==> src/rtl/otter_pkg.sv <==
// Shared types for the OTTER decode/execute boundary: ALU function codes, major opcodes,
// immediate formats and operand source selects.
package otter_pkg;

  typedef enum logic [3:0] {
    AluAdd  = 4'b0000,
    AluSll  = 4'b0001,
    AluSlt  = 4'b0010,
    AluSltu = 4'b0011,
    AluXor  = 4'b0100,
    AluSrl  = 4'b0101,
    AluOr   = 4'b0110,
    AluAnd  = 4'b0111,
    AluSub  = 4'b1000,
    AluLui  = 4'b1001,
    AluSra  = 4'b1101
  } alu_fun_t;

  typedef enum logic [6:0] {
    OpOp     = 7'b0110011,
    OpOpImm  = 7'b0010011,
    OpLui    = 7'b0110111,
    OpAuipc  = 7'b0010111,
    OpJal    = 7'b1101111,
    OpJalr   = 7'b1100111,
    OpBranch = 7'b1100011,
    OpLoad   = 7'b0000011,
    OpStore  = 7'b0100011
  } opcode_t;

  typedef enum logic [2:0] {ImmI, ImmS, ImmB, ImmU, ImmJ} imm_type_t;

  typedef enum logic [1:0] {SrcARs1, SrcAPc, SrcAImmU} src_a_t;

  typedef enum logic [1:0] {SrcBRs2, SrcBImm, SrcBShamt} src_b_t;

endpackage

==> src/rtl/alu_ctrl_stage_if.sv <==
// ID-side inputs and EX-side ALU operand/control outputs of the decode/execute register.
// ALU_CTRL_FWD_EN adds the EX/MEM and MEM/WB forwarding inputs.
interface alu_ctrl_stage_if #(
  parameter int unsigned XLEN  = 32,
  parameter int unsigned FUN_W = 4
);
  logic             in_valid;
  logic             stall;
  logic             flush;
  logic [31:0]      instr;
  logic [XLEN-1:0]  pc;
  logic [XLEN-1:0]  rs1_data;
  logic [XLEN-1:0]  rs2_data;
`ifdef ALU_CTRL_FWD_EN
  logic [4:0]       exmem_rd;
  logic             exmem_we;
  logic [XLEN-1:0]  exmem_result;
  logic [4:0]       memwb_rd;
  logic             memwb_we;
  logic [XLEN-1:0]  memwb_result;
`endif
  logic             out_valid;
  logic [FUN_W-1:0] ALU_fun;
  logic [XLEN-1:0]  ALU_scra;
  logic [XLEN-1:0]  ALU_scrb;
  logic [XLEN-1:0]  rs2_out;
  logic [4:0]       rd_addr;
  logic             reg_we;
  logic             mem_we;
  logic             mem_re;
  logic             illegal;

  modport master (
    input  in_valid, stall, flush, instr, pc, rs1_data, rs2_data,
`ifdef ALU_CTRL_FWD_EN
    input  exmem_rd, exmem_we, exmem_result, memwb_rd, memwb_we, memwb_result,
`endif
    output out_valid, ALU_fun, ALU_scra, ALU_scrb, rs2_out, rd_addr, reg_we, mem_we, mem_re,
    output illegal
  );

  modport slave (
    output in_valid, stall, flush, instr, pc, rs1_data, rs2_data,
`ifdef ALU_CTRL_FWD_EN
    output exmem_rd, exmem_we, exmem_result, memwb_rd, memwb_we, memwb_result,
`endif
    input  out_valid, ALU_fun, ALU_scra, ALU_scrb, rs2_out, rd_addr, reg_we, mem_we, mem_re,
    input  illegal
  );

endinterface

==> src/rtl/imm_gen.sv <==
// RV32I immediate generator: all five immediate formats, sign-extended from instr[31].
module imm_gen #(
  parameter int unsigned XLEN = 32
) (
  input  logic [31:7]     instr,
  output logic [XLEN-1:0] imm_i,
  output logic [XLEN-1:0] imm_s,
  output logic [XLEN-1:0] imm_b,
  output logic [XLEN-1:0] imm_u,
  output logic [XLEN-1:0] imm_j
);

  assign imm_i = XLEN'($signed(instr[31:20]));
  assign imm_s = XLEN'($signed({instr[31:25], instr[11:7]}));
  assign imm_b = XLEN'($signed({instr[31], instr[7], instr[30:25], instr[11:8], 1'b0}));
  assign imm_u = XLEN'($signed({instr[31:12], 12'b0}));
  assign imm_j = XLEN'($signed({instr[31], instr[19:12], instr[20], instr[30:21], 1'b0}));

endmodule

==> src/rtl/alu_ctrl_stage.sv <==
// Decode-to-execute pipeline register: decodes RV32I into ALU function/operands and writeback
// control, one cycle latency, flush > stall > load. ALU_CTRL_FWD_EN enables operand forwarding.
module alu_ctrl_stage
  import otter_pkg::*;
#(
  parameter int unsigned XLEN  = 32,
  parameter int unsigned FUN_W = 4
) (
  input logic               CLK,
  input logic               RST_N,
  alu_ctrl_stage_if.master  bus
);

  typedef struct packed {
    logic             valid;
    logic [FUN_W-1:0] fun;
    logic [XLEN-1:0]  scra;
    logic [XLEN-1:0]  scrb;
    logic [XLEN-1:0]  rs2;
    logic [4:0]       rd;
    logic             reg_we;
    logic             mem_we;
    logic             mem_re;
    logic             illegal;
  } stage_t;

  stage_t stage_d, stage_q;

  logic [6:0] opcode;
  logic [2:0] funct3;
  logic [6:0] funct7;
  logic [4:0] rd;

  assign opcode = bus.instr[6:0];
  assign funct3 = bus.instr[14:12];
  assign funct7 = bus.instr[31:25];
  assign rd     = bus.instr[11:7];

  logic [XLEN-1:0] imm_i, imm_s, imm_b, imm_u, imm_j;

  imm_gen #(
    .XLEN (XLEN)
  ) u_imm_gen (
    .instr (bus.instr[31:7]),
    .imm_i (imm_i),
    .imm_s (imm_s),
    .imm_b (imm_b),
    .imm_u (imm_u),
    .imm_j (imm_j)
  );

  logic [XLEN-1:0] rs1_val, rs2_val;

`ifdef ALU_CTRL_FWD_EN
  // MEM/WB applied first so EX/MEM, the younger result, overrides it.
  always_comb begin
    rs1_val = bus.rs1_data;
    rs2_val = bus.rs2_data;
    if (bus.memwb_we && (bus.memwb_rd != 5'd0)) begin
      if (bus.memwb_rd == bus.instr[19:15]) rs1_val = bus.memwb_result;
      if (bus.memwb_rd == bus.instr[24:20]) rs2_val = bus.memwb_result;
    end
    if (bus.exmem_we && (bus.exmem_rd != 5'd0)) begin
      if (bus.exmem_rd == bus.instr[19:15]) rs1_val = bus.exmem_result;
      if (bus.exmem_rd == bus.instr[24:20]) rs2_val = bus.exmem_result;
    end
  end
`else
  assign rs1_val = bus.rs1_data;
  assign rs2_val = bus.rs2_data;
`endif

  logic       dec_legal;
  logic [3:0] dec_fun;
  logic       dec_we, dec_mwe, dec_mre;
  src_a_t     src_a;
  src_b_t     src_b;
  imm_type_t  imm_sel;

  always_comb begin
    dec_legal = 1'b1;
    dec_fun   = AluAdd;
    dec_we    = 1'b0;
    dec_mwe   = 1'b0;
    dec_mre   = 1'b0;
    src_a     = SrcARs1;
    src_b     = SrcBImm;
    imm_sel   = ImmI;
    unique case (opcode)
      OpOp: begin
        dec_fun = {funct7[5], funct3};
        src_b   = SrcBRs2;
        dec_we  = 1'b1;
        if (funct7 == 7'b0100000) dec_legal = (funct3 == 3'b000) || (funct3 == 3'b101);
        else                      dec_legal = (funct7 == 7'b0000000);
      end
      OpOpImm: begin
        // funct7 is only meaningful for shifts; elsewhere those bits are immediate.
        dec_fun = {funct7[5] & (funct3 == 3'b101), funct3};
        dec_we  = 1'b1;
        if (funct3 == 3'b001) begin
          src_b     = SrcBShamt;
          dec_legal = (funct7 == 7'b0000000);
        end else if (funct3 == 3'b101) begin
          src_b     = SrcBShamt;
          dec_legal = (funct7 == 7'b0000000) || (funct7 == 7'b0100000);
        end
      end
      OpLui: begin
        dec_fun = AluLui;
        src_a   = SrcAImmU;
        dec_we  = 1'b1;
      end
      OpAuipc: begin
        src_a   = SrcAPc;
        imm_sel = ImmU;
        dec_we  = 1'b1;
      end
      OpJal: begin
        src_a   = SrcAPc;
        imm_sel = ImmJ;
        dec_we  = 1'b1;
      end
      OpJalr: dec_we = 1'b1;
      OpBranch: begin
        src_a   = SrcAPc;
        imm_sel = ImmB;
      end
      OpLoad: begin
        dec_mre = 1'b1;
        dec_we  = 1'b1;
      end
      OpStore: begin
        imm_sel = ImmS;
        dec_mwe = 1'b1;
      end
      default: dec_legal = 1'b0;
    endcase
  end

  logic [XLEN-1:0] imm_val, op_a, op_b;

  always_comb begin
    unique case (imm_sel)
      ImmS:    imm_val = imm_s;
      ImmB:    imm_val = imm_b;
      ImmU:    imm_val = imm_u;
      ImmJ:    imm_val = imm_j;
      default: imm_val = imm_i;
    endcase
    unique case (src_a)
      SrcAPc:   op_a = bus.pc;
      SrcAImmU: op_a = imm_u;
      default:  op_a = rs1_val;
    endcase
    unique case (src_b)
      SrcBImm:   op_b = imm_val;
      SrcBShamt: op_b = XLEN'(bus.instr[24:20]);
      default:   op_b = rs2_val;
    endcase
  end

  // Illegal instructions load a bubble that only carries the illegal flag.
  always_comb begin
    stage_d = '0;
    if (bus.in_valid) begin
      if (!dec_legal) begin
        stage_d.illegal = 1'b1;
      end else begin
        stage_d.valid  = 1'b1;
        stage_d.fun    = FUN_W'(dec_fun);
        stage_d.scra   = op_a;
        stage_d.scrb   = op_b;
        stage_d.rs2    = rs2_val;
        stage_d.rd     = rd;
        stage_d.reg_we = dec_we && (rd != 5'd0);
        stage_d.mem_we = dec_mwe;
        stage_d.mem_re = dec_mre;
      end
    end
  end

  always_ff @(posedge CLK or negedge RST_N) begin
    if (!RST_N) begin
      stage_q <= '0;
    end else if (bus.flush) begin
      stage_q <= '0;
    end else if (!bus.stall) begin
      stage_q <= stage_d;
    end
  end

  assign bus.out_valid = stage_q.valid;
  assign bus.ALU_fun   = stage_q.fun;
  assign bus.ALU_scra  = stage_q.scra;
  assign bus.ALU_scrb  = stage_q.scrb;
  assign bus.rs2_out   = stage_q.rs2;
  assign bus.rd_addr   = stage_q.rd;
  assign bus.reg_we    = stage_q.reg_we;
  assign bus.mem_we    = stage_q.mem_we;
  assign bus.mem_re    = stage_q.mem_re;
  assign bus.illegal   = stage_q.illegal;

endmodule

==> src/flat_wrapper.sv <==
// flat-port wrapper written by rule: the top's interface ports become plain ports
module alu_ctrl_stage_flat import otter_pkg::*;
#(
  parameter int unsigned XLEN  = 32,
  parameter int unsigned FUN_W = 4
)
  (CLK, RST_N, bus_in_valid, bus_stall, bus_flush, bus_instr, bus_pc, bus_rs1_data, bus_rs2_data, bus_out_valid, bus_ALU_fun, bus_ALU_scra, bus_ALU_scrb, bus_rs2_out, bus_rd_addr, bus_reg_we, bus_mem_we, bus_mem_re, bus_illegal);
  alu_ctrl_stage_if #(.XLEN(XLEN), .FUN_W(FUN_W)) bus_i ();
  input logic CLK;
  input logic RST_N;
  input wire logic [$bits(bus_i.in_valid)-1:0] bus_in_valid;
  input wire logic [$bits(bus_i.stall)-1:0] bus_stall;
  input wire logic [$bits(bus_i.flush)-1:0] bus_flush;
  input wire logic [$bits(bus_i.instr)-1:0] bus_instr;
  input wire logic [$bits(bus_i.pc)-1:0] bus_pc;
  input wire logic [$bits(bus_i.rs1_data)-1:0] bus_rs1_data;
  input wire logic [$bits(bus_i.rs2_data)-1:0] bus_rs2_data;
  output wire logic [$bits(bus_i.out_valid)-1:0] bus_out_valid;
  output wire logic [$bits(bus_i.ALU_fun)-1:0] bus_ALU_fun;
  output wire logic [$bits(bus_i.ALU_scra)-1:0] bus_ALU_scra;
  output wire logic [$bits(bus_i.ALU_scrb)-1:0] bus_ALU_scrb;
  output wire logic [$bits(bus_i.rs2_out)-1:0] bus_rs2_out;
  output wire logic [$bits(bus_i.rd_addr)-1:0] bus_rd_addr;
  output wire logic [$bits(bus_i.reg_we)-1:0] bus_reg_we;
  output wire logic [$bits(bus_i.mem_we)-1:0] bus_mem_we;
  output wire logic [$bits(bus_i.mem_re)-1:0] bus_mem_re;
  output wire logic [$bits(bus_i.illegal)-1:0] bus_illegal;
  assign bus_i.in_valid = bus_in_valid;
  assign bus_i.stall = bus_stall;
  assign bus_i.flush = bus_flush;
  assign bus_i.instr = bus_instr;
  assign bus_i.pc = bus_pc;
  assign bus_i.rs1_data = bus_rs1_data;
  assign bus_i.rs2_data = bus_rs2_data;
  assign bus_out_valid = bus_i.out_valid;
  assign bus_ALU_fun = bus_i.ALU_fun;
  assign bus_ALU_scra = bus_i.ALU_scra;
  assign bus_ALU_scrb = bus_i.ALU_scrb;
  assign bus_rs2_out = bus_i.rs2_out;
  assign bus_rd_addr = bus_i.rd_addr;
  assign bus_reg_we = bus_i.reg_we;
  assign bus_mem_we = bus_i.mem_we;
  assign bus_mem_re = bus_i.mem_re;
  assign bus_illegal = bus_i.illegal;
  alu_ctrl_stage #(.XLEN(XLEN), .FUN_W(FUN_W)) u_core (.CLK(CLK), .RST_N(RST_N), .bus(bus_i));
endmodule
==> config.mk <==
export PLATFORM = ihp-sg13g2
export DESIGN_NAME = alu_ctrl_stage_flat
export DESIGN_NICKNAME = d
export VERILOG_FILES = /design/src/rtl/otter_pkg.sv /design/src/rtl/alu_ctrl_stage_if.sv /design/src/rtl/imm_gen.sv /design/src/rtl/alu_ctrl_stage.sv /design/src/flat_wrapper.sv
export SDC_FILE = /design/constraint.sdc
export NUM_CORES = 1
export LEC_CHECK = 0
export BUFFER_PORTS_ARGS = -buffer_cell sg13g2_buf_2
export CAP_MARGIN = 15
export CORE_MARGIN = 20
export CORE_UTILIZATION = 53
export CTS_CLUSTER_SIZE = 8
export DETAILED_ROUTE_END_ITERATION = 12
export PLACE_DENSITY = 0.83
export SYNTH_ARGS = -nofsm -noshare
export SYNTH_HDL_FRONTEND = slang
export SYNTH_HIERARCHICAL = 1
export SYNTH_SLANG_ARGS = --single-unit
==> constraint.sdc <==
create_clock -name CLK -period 1.5 [get_ports CLK]
set_input_delay 0.075 -clock CLK [delete_from_list [all_inputs] [get_ports CLK]]
set_output_delay 0.075 -clock CLK [all_outputs]
set_load 0.005 [all_outputs]
==> flow_metrics.py, run 1 <==
metrics = {
    "die": {
        "start_util": 0.554,
        "dieArea_sq_um": 37500,
        "io_pins": 243,
        "die_h_microns": 194,
        "nWellTaps": 0,
        "core_area_sq_um": 22600,
        "die_x_microns": 194,
        "row_count": 39,
    },
    "cts": {
        "cts_tree": "built",
        "cts_buffers": 17,
        "clk_path_buf_depth": 2,
        "cts_setup_buffers": 0,
        "cts_resized": 0,
        "cts_max_level": 4,
        "cts_root_buffer": "buf_8",
        "clk_pin_slew_worst_paths_ns": 0.03,
        "clk_latency_ns": 0.29,
        "clock_sinks": 110,
    },
    "sta": {
        "fin_crit_sh": 0.856,
        "drv_fanout": 1,
        "fin_skew_ns": 0,
        "fin_crit_ns": 1.28,
        "tightest_slew_ns": 0.261,
        "slew_violations": 0,
        "fmax_mhz": 779,
        "rsz0062_at_grt": "no",
        "fin_hold_ws_ns": 0.0209,
        "hold_viol": 0,
        "slew-limit-headroom": 0.896,
        "setup_violations": 0,
    },
    "grt": {
        "metal2_usage": 0.316,
        "grt_max_degree": 17,
        "grt_pass1_wl_microns": 51500,
        "grt_usage": 0.124,
        "globalRoutemetal3Util": 0.189,
        "grt.busiest_layer": "Metal2",
        "globalRoutemetal4Util": 0.00528,
        "grt_overflow": 0,
        "grt_pass1_vias": 6903,
        "antenna_found_initial": 0,
    },
    "critical_path": {
        "crit_chain": "buf_2, buf_1, buf_1, buf_1, buf_1, a21oi_1, or3_1, a21oi_1, a221oi_1, o21ai_1",
        "slowest_stage": "buf_1",
        "criticalPathCategory": "in -> reg",
        "arrival_ns": 1.45,
        "path_buf_inv": 5,
        "crit_top_cell": "buf_1",
        "crit_path_max_incr_delay_ns": 0.18,
        "cp-end-kind": "flip-flop",
        "worstPathRequired_ns": 1.66,
        "critical-path-top-delay-family": "buffers and inverters",
        "startpoint_type": "primary input",
        "path_max_fanout": 7,
    },
    "yosys": {
        "synthMuxAreaShare": 0.00726,
        "synth-xor-area-share": 0.00116,
        "ys_top_cells_by_area": "dfrbpq_1 (43%), buf_1 (13%), o21ai_1 (9.9%)",
        "yosys.area.top_type_share": 0.431,
        "synth_simple_gate_area_frac": 0.158,
        "synthFlopType": "dfrbpq_1",
        "synthCells": 906,
        "synth_compound_area_frac": 0.244,
        "seq_area_frac_synth": 0.431,
        "yosysWarnings": 5,
        "synth_comb_area_leader": "compound AO/OA/AOI/OAI gates",
        "syn_area_sq_um": 12500,
        "ys_types": 30,
        "yosysTopAreaCell": "dfrbpq_1",
        "ys_ff_latch": 110,
        "syn_area_per_cell_sq_um": 13.8,
    },
    "finish": {
        "final_area_sq_um": 15600,
        "layout-drive-gt1-share": 0.251,
        "area_growth_pct": 24.9,
        "nets": 1267,
        "fin_cells": 1134,
        "antenna_cells": 0,
    },
    "place": {
        "place_congestion": 0.557,
        "hpwl_microns": 28700,
        "port_buffers": 242,
        "placed_area_sq_um": 14200,
        "place_inst": 1077,
    },
    "worst_hold_path": {
        "hp-class": "in -> reg",
    },
    "routing": {
        "postRouteAntennaNets": 0,
        "drc": 0,
        "wl_microns": 35500,
        "drt_iter0_markers": 674,
        "first_pass_iters": 5,
        "viasPerCell": 6.45,
        "drt-wirelength-per-cell_microns": 31.3,
        "dr_total_vias": 7311,
    },
    "pwr": {
        "power.density_nw_per_um2": 451,
        "vdd_drop_max_v": 0.00860,
        "p_leak_nw": 560,
    },
    "status": {
        "outcome": "complete, but fails checks",
        "violations": "fanout limit",
    },
    "flow_run": {
        "max-cap-violations": 0,
    },
}
==> Yosys cell counts (all sizes together), types with 3 or more instances <==
cell type and instances:
a21oi 27, a221oi 65, a22oi 50, inv 39, buf 232, mux2 5
and2 42, nor2 8, nand4 4, a21o 6, nor4 6, or3 5
nor2b 27, nand2 109, o21ai 137, dfrbpq 110, or2 3, nand2b 8
nor3 6, nand3 11
==> layer usage <==
metal   up-vias  share of wire  wire [microns]
Metal1     3541              -               -
Metal2     3387           0.49           17600
Metal3      371           0.44           15500
Metal4       12          0.067            2380
Metal5        -         0.0012              44
==> power breakdown <==
part | switching, W | internal (W) | total (W)
registers | 0.00000513 | 0.00399 | 0.00399
logic | 0.000345 | 0.000288 | 0.000633
clock network | 0.000821 | 0.00160 | 0.00242
total | 0.00117 | 0.00588 | 0.00705
==> final timing paths <==
kind,start,end,slack [ns],depth (start not counted)
max,bus_instr[6],u_core/bus.ALU_scrb[26]$_DFFE_PN0P_,0.22,10
min,bus_pc[6],u_core/bus.ALU_scra[6]$_DFFE_PN0P_,0.02,3
max reg2reg,u_core/bus.ALU_scrb[12]$_DFFE_PN0P_,u_core/bus.ALU_scrb[12]$_DFFE_PN0P_,1.01,2
min reg2reg,u_core/bus.rs2_out[16]$_DFFE_PN0P_,u_core/bus.rs2_out[16]$_DFFE_PN0P_,0.28,2
max in group asynchronous,RST_N,u_core/bus.ALU_scrb[3]$_DFFE_PN0P_,0.95,3
min in group asynchronous,RST_N,u_core/bus.reg_we$_DFFE_PN0P_,0.08,1
==> final cells by class <==
| cell class | instances | area (sq um) |
|---|---|---|
| Sequential cell | 110 | 5390 |
| Clock buffer | 17 | 749 |
| Timing Repair Buffer | 428 | 4020 |
| Multi-Input combinational cell | 524 | 5140 |
| Inverter | 39 | 212 |
| Fill cell | 1033 | 6950 |
| Clock inverter | 2 | 10.9 |
| Tie cell | 14 | 102 |
==> registers in the layout (all words and copies together) (netlist names), 4 cells and up <==
register	cells
u_core/bus.rd_addr	5
u_core/bus.ALU_scra	32
u_core/bus.rs2_out	32
u_core/bus.ALU_fun	4
u_core/bus.ALU_scrb	32
==> kinds of logic (layout without fill, tap and decap cells) <==
family	Yosys count	in the layout
and+or+nand+nor	233	233
other	1	14
muxes	5	5
buffers and inverters	271	486
DFF	110	110
AOI/OAI and AO/OA	285	285
xor gates and xnor gates	1	1
==> stage by stage <==
| step | TNS [ns] | total power (W) | util | setup WS, ns |
|---|---|---|---|---|
| 2_1_floorplan | 0 | 0.00435 | - | 0.252 |
| 3_3_place_gp | -0.0448 | 0.00457 | 0.631 | -0.0448 |
| 3_5_place_dp | -0.0499 | 0.00458 | 0.631 | -0.0319 |
| 4_1_cts | 0 | 0.00705 | 0.692 | 0.288 |
| 6_report | 0 | 0.00705 | 0.692 | 0.216 |
| 5_1_grt | 0 | 0.00722 | 0.692 | 0.131 |
==> tightest hold or removal path: stages <==
cell and delay (ns):
buf_2 0.06, a221oi_1 0.06, o21ai_1 0.06
==> timing repair <==
| item | CTS | global route |
|---|---|---|
| endpoints found under the hold margin | 62 | 0 |
| hold buffers | 38 | 0 |
| setup endpoints to repair | 0 | 0 |
==> cells in the final DEF (no fill, tap or decap), types with 3 or more instances in the layout <==
cell	count
o21ai_1	137
nor4_1	6
nand3_1	11
nand2_1	109
or2_1	3
a221oi_1	65
nor2_1	8
tielo	14
a21o_1	6
inv_1	41
dfrbpq_1	110
buf_1	126
a22oi_1	50
nor3_1	3
buf_4	3
buf_8	6
buf_16	16
nor3_2	3
buf_2	256
nor2b_1	26
mux2_1	5
and2_1	42
or3_1	5
a21oi_1	27
dlygate4sd3_1	38
nand4_1	4
nand2b_1	8
Power figures use the tool's default switching activity.
==> run 2, diff against run 1 <==
--- a/config.mk
+++ b/config.mk
@@ -12,6 +12,7 @@
 export CTS_CLUSTER_SIZE = 8
 export DETAILED_ROUTE_END_ITERATION = 12
 export PLACE_DENSITY = 0.83
+export SETUP_SLACK_MARGIN = 0.5
 export SYNTH_ARGS = -nofsm -noshare
 export SYNTH_HDL_FRONTEND = slang
 export SYNTH_HIERARCHICAL = 1
==> flow_metrics.py, run 2 (synthesis results as in run 1) <==
metrics = {
    "status": {
        "outcome": "complete, but fails checks",
        "violations": "fanout limit",
    },
    "finish": {
        "final_common_cell": "buf_2",
        "seq_area_sq_um": 5390,
        "utilization": 0.754,
        "nets": 1325,
        "nFillCells": 882,
        "antenna_cells": 0,
        "layout-drive-gt1-share": 0.288,
        "final_cell_mix": "buf_2 (272), o21ai_1 (137), dfrbpq_1 (110)",
        "multi_input_area_sq_um": 5190,
        "fin_cells": 1192,
        "area_growth_pct": 36.1,
    },
    "place": {
        "hpwl_microns": 28000,
        "place_congestion": 0.556,
        "place_inst": 1066,
        "port_buffers": 242,
    },
    "grt": {
        "antenna_found_initial": 0,
        "grt_pass1_vias": 6970,
        "grt_pass1_wl_microns": 52500,
        "grt_max_degree": 17,
        "grt_usage": 0.128,
        "grt_overflow": 0,
    },
    "critical_path": {
        "critical-path-top-delay-family": "simple AND/OR/NAND/NOR gates",
        "path_max_fanout": 8,
        "criticalPathCategory": "in -> reg",
        "slowest_stage": "o21ai_1",
        "worstPathRequired_ns": 1.64,
        "crit_chain": "buf_4, or2_2, nor3_2, and4_1, a221oi_1, buf_4, buf_2, buf_8, buf_8, o21ai_1",
        "cp-end-kind": "flip-flop",
        "startpoint_type": "primary input",
        "arrival_ns": 1.37,
        "crit_path_max_incr_delay_ns": 0.21,
        "path_buf_inv": 5,
    },
    "sta": {
        "slew-limit-headroom": 0.897,
        "hold_viol": 0,
        "setup_tns_ns": 0,
        "fmax_mhz": 819,
        "fin_crit_sh": 0.814,
        "slew_violations": 0,
        "rsz0062_at_grt": "yes",
        "fin_crit_ns": 1.22,
        "fin_skew_ns": 0,
        "fin_hold_ws_ns": 0.0277,
        "setup_violations": 0,
        "drv_fanout": 1,
        "tightest_slew_ns": 0.257,
    },
    "pwr": {
        "power.density_nw_per_um2": 421,
        "vdd_drop_max_v": 0.0125,
        "p_leak_nw": 519,
        "finalPower_w": 0.00716,
    },
    "cts": {
        "clk_path_buf_depth": 2,
        "cts_tree": "built",
        "clock_sinks": 110,
        "clk_pin_slew_worst_paths_ns": 0.03,
        "clk_latency_ns": 0.29,
        "cts_buffers": 17,
        "cts_root_buffer": "buf_8",
        "cts_max_level": 4,
    },
    "routing": {
        "drc": 0,
        "postRouteAntennaNets": 0,
        "wl_microns": 40400,
        "viasPerCell": 6.80,
        "first_pass_iters": 5,
        "dr_total_vias": 8100,
        "drt_iter0_markers": 822,
        "drt-wirelength-per-cell_microns": 33.9,
    },
    "die": {
        "io_pins": 243,
        "core_area_sq_um": 22600,
        "start_util": 0.554,
        "die_h_microns": 194,
        "die_x_microns": 194,
        "nWellTaps": 0,
        "dieArea_sq_um": 37500,
        "row_count": 39,
    },
    "worst_hold_path": {
        "hp-class": "in -> reg",
    },
    "flow_run": {
        "max-cap-violations": 0,
    },
}
run 2: cell count changes in the layout (fill, tap and decap cells not counted), sizes merged:
cell	before	now
dlygate4sd3	38	83
buf	407	420
run 2: where the power goes:
group          switching (W)  internal (W)  total, W
registers         0.00000581       0.00399   0.00399
logic               0.000371      0.000372  0.000743
clock network       0.000822       0.00160   0.00243
run 2: repair_timing:
action / CTS / global route
endpoints found under the hold margin: 67 / 24
hold buffers: 43 / 40
setup buffers: 7 / 17
setup endpoints to repair: 98 / 101
resized for setup: 40 / 63
pin swaps: 8 / 27
run 2: metal layers:
layer / track usage / wire [microns]
Metal2: 0.323 / 18700
Metal3: 0.195 / 16600
Metal4: 0.00696 / 5020
Metal5: 0 / 81
run 2: cell type report:
type                            count  share of cell area
Inverter                           39              0.0125
Tie cell                           14             0.00597
Sequential cell                   110               0.317
Clock buffer                       17              0.0440
Clock inverter                      2            0.000640
Multi-Input combinational cell    524               0.305
Timing Repair Buffer              486               0.315
run 2: stage by stage:
step | setup slack (ns) | instance area, sq um
floorplan | 0.264 | 12800
global placement | 0.0304 | 14100
detailed placement | 0.00128 | 14100
CTS | 0.461 | 15800
global route | 0.355 | 17000
finish | 0.279 | 17000
run 2: final timing paths:
kind	startpoint	endpoint	slack, ns	cells after the start
setup / recovery	bus_instr[2]	u_core/bus.ALU_scra[18]$_DFFE_PN0P_	0.28	10
hold / removal	bus_pc[24]	u_core/bus.ALU_scra[24]$_DFFE_PN0P_	0.03	3
setup reg to reg	u_core/bus.ALU_scra[18]$_DFFE_PN0P_	u_core/bus.ALU_scra[18]$_DFFE_PN0P_	0.87	2
hold reg to reg	u_core/bus.rs2_out[14]$_DFFE_PN0P_	u_core/bus.rs2_out[14]$_DFFE_PN0P_	0.29	2
max in group asynchronous	RST_N	u_core/bus.ALU_scrb[3]$_DFFE_PN0P_	0.93	3
min in group asynchronous	RST_N	u_core/bus.rd_addr[1]$_DFFE_PN0P_	0.06	1
run 2: tightest hold or removal path, stage by stage:
cell,delay (ns)
buf_2,0.05
a221oi_1,0.06
o21ai_1,0.07
==> run 3, diff against run 2 <==
==> constraint.sdc (replaced) <==
create_clock -name CLK -period 1.2 [get_ports CLK]
set_input_delay 0.06 -clock CLK [delete_from_list [all_inputs] [get_ports CLK]]
set_output_delay 0.06 -clock CLK [all_outputs]
set_load 0.005 [all_outputs]
==> flow_metrics.py, run 3 (synthesis results as in run 1) <==
metrics = {
    "sta": {
        "fin_crit_ns": 1.17,
        "drv_fanout": 1,
        "hold_viol": 0,
        "tightest_slew_ns": 0.373,
        "fin_hold_ws_ns": 0.0156,
        "fmax_mhz": 856,
        "rsz0062_at_grt": "yes",
        "setup_tns_ns": 0,
        "slew_violations": 0,
        "fin_crit_sh": 0.974,
        "worst_slack_ns": 0.0315,
        "setup_violations": 0,
        "slew-limit-headroom": 0.851,
        "fin_skew_ns": 0,
    },
    "critical_path": {
        "worstPathRequired_ns": 1.35,
        "criticalPathCategory": "in -> reg",
        "startpoint_type": "primary input",
        "cp-end-kind": "flip-flop",
        "arrival_ns": 1.32,
        "path_max_fanout": 3,
    },
    "cts": {
        "cts_tree": "built",
        "clk_path_buf_depth": 2,
        "cts_buffers": 17,
        "clk_pin_slew_worst_paths_ns": 0.03,
        "clk_latency_ns": 0.30,
        "clock_sinks": 110,
        "cts_root_buffer": "buf_8",
        "cts_max_level": 4,
    },
    "finish": {
        "area_growth_pct": 43.8,
        "layout-drive-gt1-share": 0.299,
        "final_cell_mix": "buf_2 (260), buf_1 (154), o21ai_1 (137)",
        "final_common_cell": "buf_2",
        "antenna_cells": 0,
        "final_area_sq_um": 18000,
        "nets": 1379,
    },
    "grt": {
        "antenna_found_initial": 0,
        "grt_pass1_vias": 7632,
        "grt_overflow": 0,
        "grt_pass1_wl_microns": 58300,
        "grt_usage": 0.142,
        "grt_max_degree": 17,
    },
    "die": {
        "die_x_microns": 194,
        "row_count": 39,
        "die_h_microns": 194,
        "nWellTaps": 0,
        "dieArea_sq_um": 37500,
        "io_pins": 243,
        "core_area_sq_um": 22600,
        "start_util": 0.554,
    },
    "routing": {
        "drt_iter0_markers": 878,
        "viasPerCell": 6.95,
        "postRouteAntennaNets": 0,
        "drt-wirelength-per-cell_microns": 34.8,
        "first_pass_iters": 5,
        "wl_microns": 43400,
        "dr_total_vias": 8658,
        "drc": 0,
    },
    "status": {
        "violations": "fanout limit",
        "outcome": "complete, but fails checks",
    },
    "pwr": {
        "combPwrFrac": 0.107,
        "power.density_nw_per_um2": 502,
        "p_leak_nw": 484,
        "intPower_w": 0.00747,
        "p_seq_frac": 0.553,
        "vdd_drop_max_v": 0.0152,
        "net-switching-power_w": 0.00156,
        "p_clk_frac": 0.339,
        "p_sw_frac": 0.173,
    },
    "place": {
        "place_ws_ns": -0.267,
        "place_congestion": 0.560,
        "port_buffers": 242,
        "placed_area_sq_um": 15000,
        "hpwl_microns": 29000,
    },
    "flow_run": {
        "max-cap-violations": 0,
    },
    "worst_hold_path": {
        "hp-class": "in -> reg",
    },
}
## run 3: cell types whose count changed in the layout (fill, tap and decap cells not counted), sizes merged
cell,previous run,this run
buf,420,503
dlygate4sd3,83,54
## run 3: power by group through the flow
stage                     clock network [W]  registers, W  logic (W)
final                               0.00306       0.00499   0.000969
after global routing                0.00320       0.00499    0.00102
after CTS                           0.00305       0.00499   0.000888
after floorplan                           0       0.00504   0.000412
after detailed placement                  0       0.00504   0.000730
after global placement                    0       0.00504   0.000711
## run 3: repair_timing
action,CTS,global route
gates resized for setup,80,34
hold buffers,52,2
setup endpoints to repair,109,115
pin swaps,56,22
setup buffers,21,19
endpoints found under the hold margin,77,2
## run 3: worst paths after layout
path                                                  endpoint  slack, ns  cells after the start                                 from
setup / recovery             u_core/bus.rd_addr[4]$_DFFE_PN0P_       0.03                     11                        bus_instr[25]
hold / removal             u_core/bus.ALU_scra[15]$_DFFE_PN0P_       0.02                      3                           bus_pc[15]
setup reg to reg           u_core/bus.ALU_scrb[18]$_DFFE_PN0P_       0.68                      2  u_core/bus.ALU_scrb[18]$_DFFE_PN0P_
hold reg to reg             u_core/bus.rs2_out[19]$_DFFE_PN0P_       0.28                      2   u_core/bus.rs2_out[19]$_DFFE_PN0P_
max in group asynchronous   u_core/bus.rs2_out[13]$_DFFE_PN0P_       0.60                      3                                RST_N
min in group asynchronous    u_core/bus.rs2_out[4]$_DFFE_PN0P_       0.19                      2                                RST_N
## run 3: metrics by stage
step | util | total power (W) | cells
4_1_cts | 0.772 | 0.00893 | 1225
5_1_grt | 0.796 | 0.00921 | 1246
2_1_floorplan | - | 0.00545 | 919
3_3_place_gp | 0.663 | 0.00575 | 1133
6_report | 0.796 | 0.00903 | 1246
3_5_place_dp | 0.663 | 0.00577 | 1133
## run 3: critical path, stage by stage
cell and delay, ns:
buf_16 0.06, nor4_2 0.16, buf_2 0.11, and2_1 0.10, and4_1 0.14, a221oi_1 0.17, buf_4 0.15, buf_8 0.09
buf_16 0.08, buf_8 0.07, o21ai_1 0.12
## run 3: layout make-up
cell class | count | area [sq um]
inverters | 39 | 212
tie cells | 14 | 102
clock inverters | 2 | 10.9
fillers | 810 | 4590
multi-input cells | 524 | 5200
repair buffers | 540 | 6310
clock buffers | 17 | 749
flip-flops and latches | 110 | 5400
## run 3: layer usage
metal   global-route usage  wire length [microns]  vias up  part of all wire
Metal5                   0                    106        -            0.0024
Metal4              0.0174                   5280       20              0.12
Metal1                   -                      -     3779                 -
Metal2               0.367                  20900     4035              0.48
Metal3               0.203                  17200      824              0.40
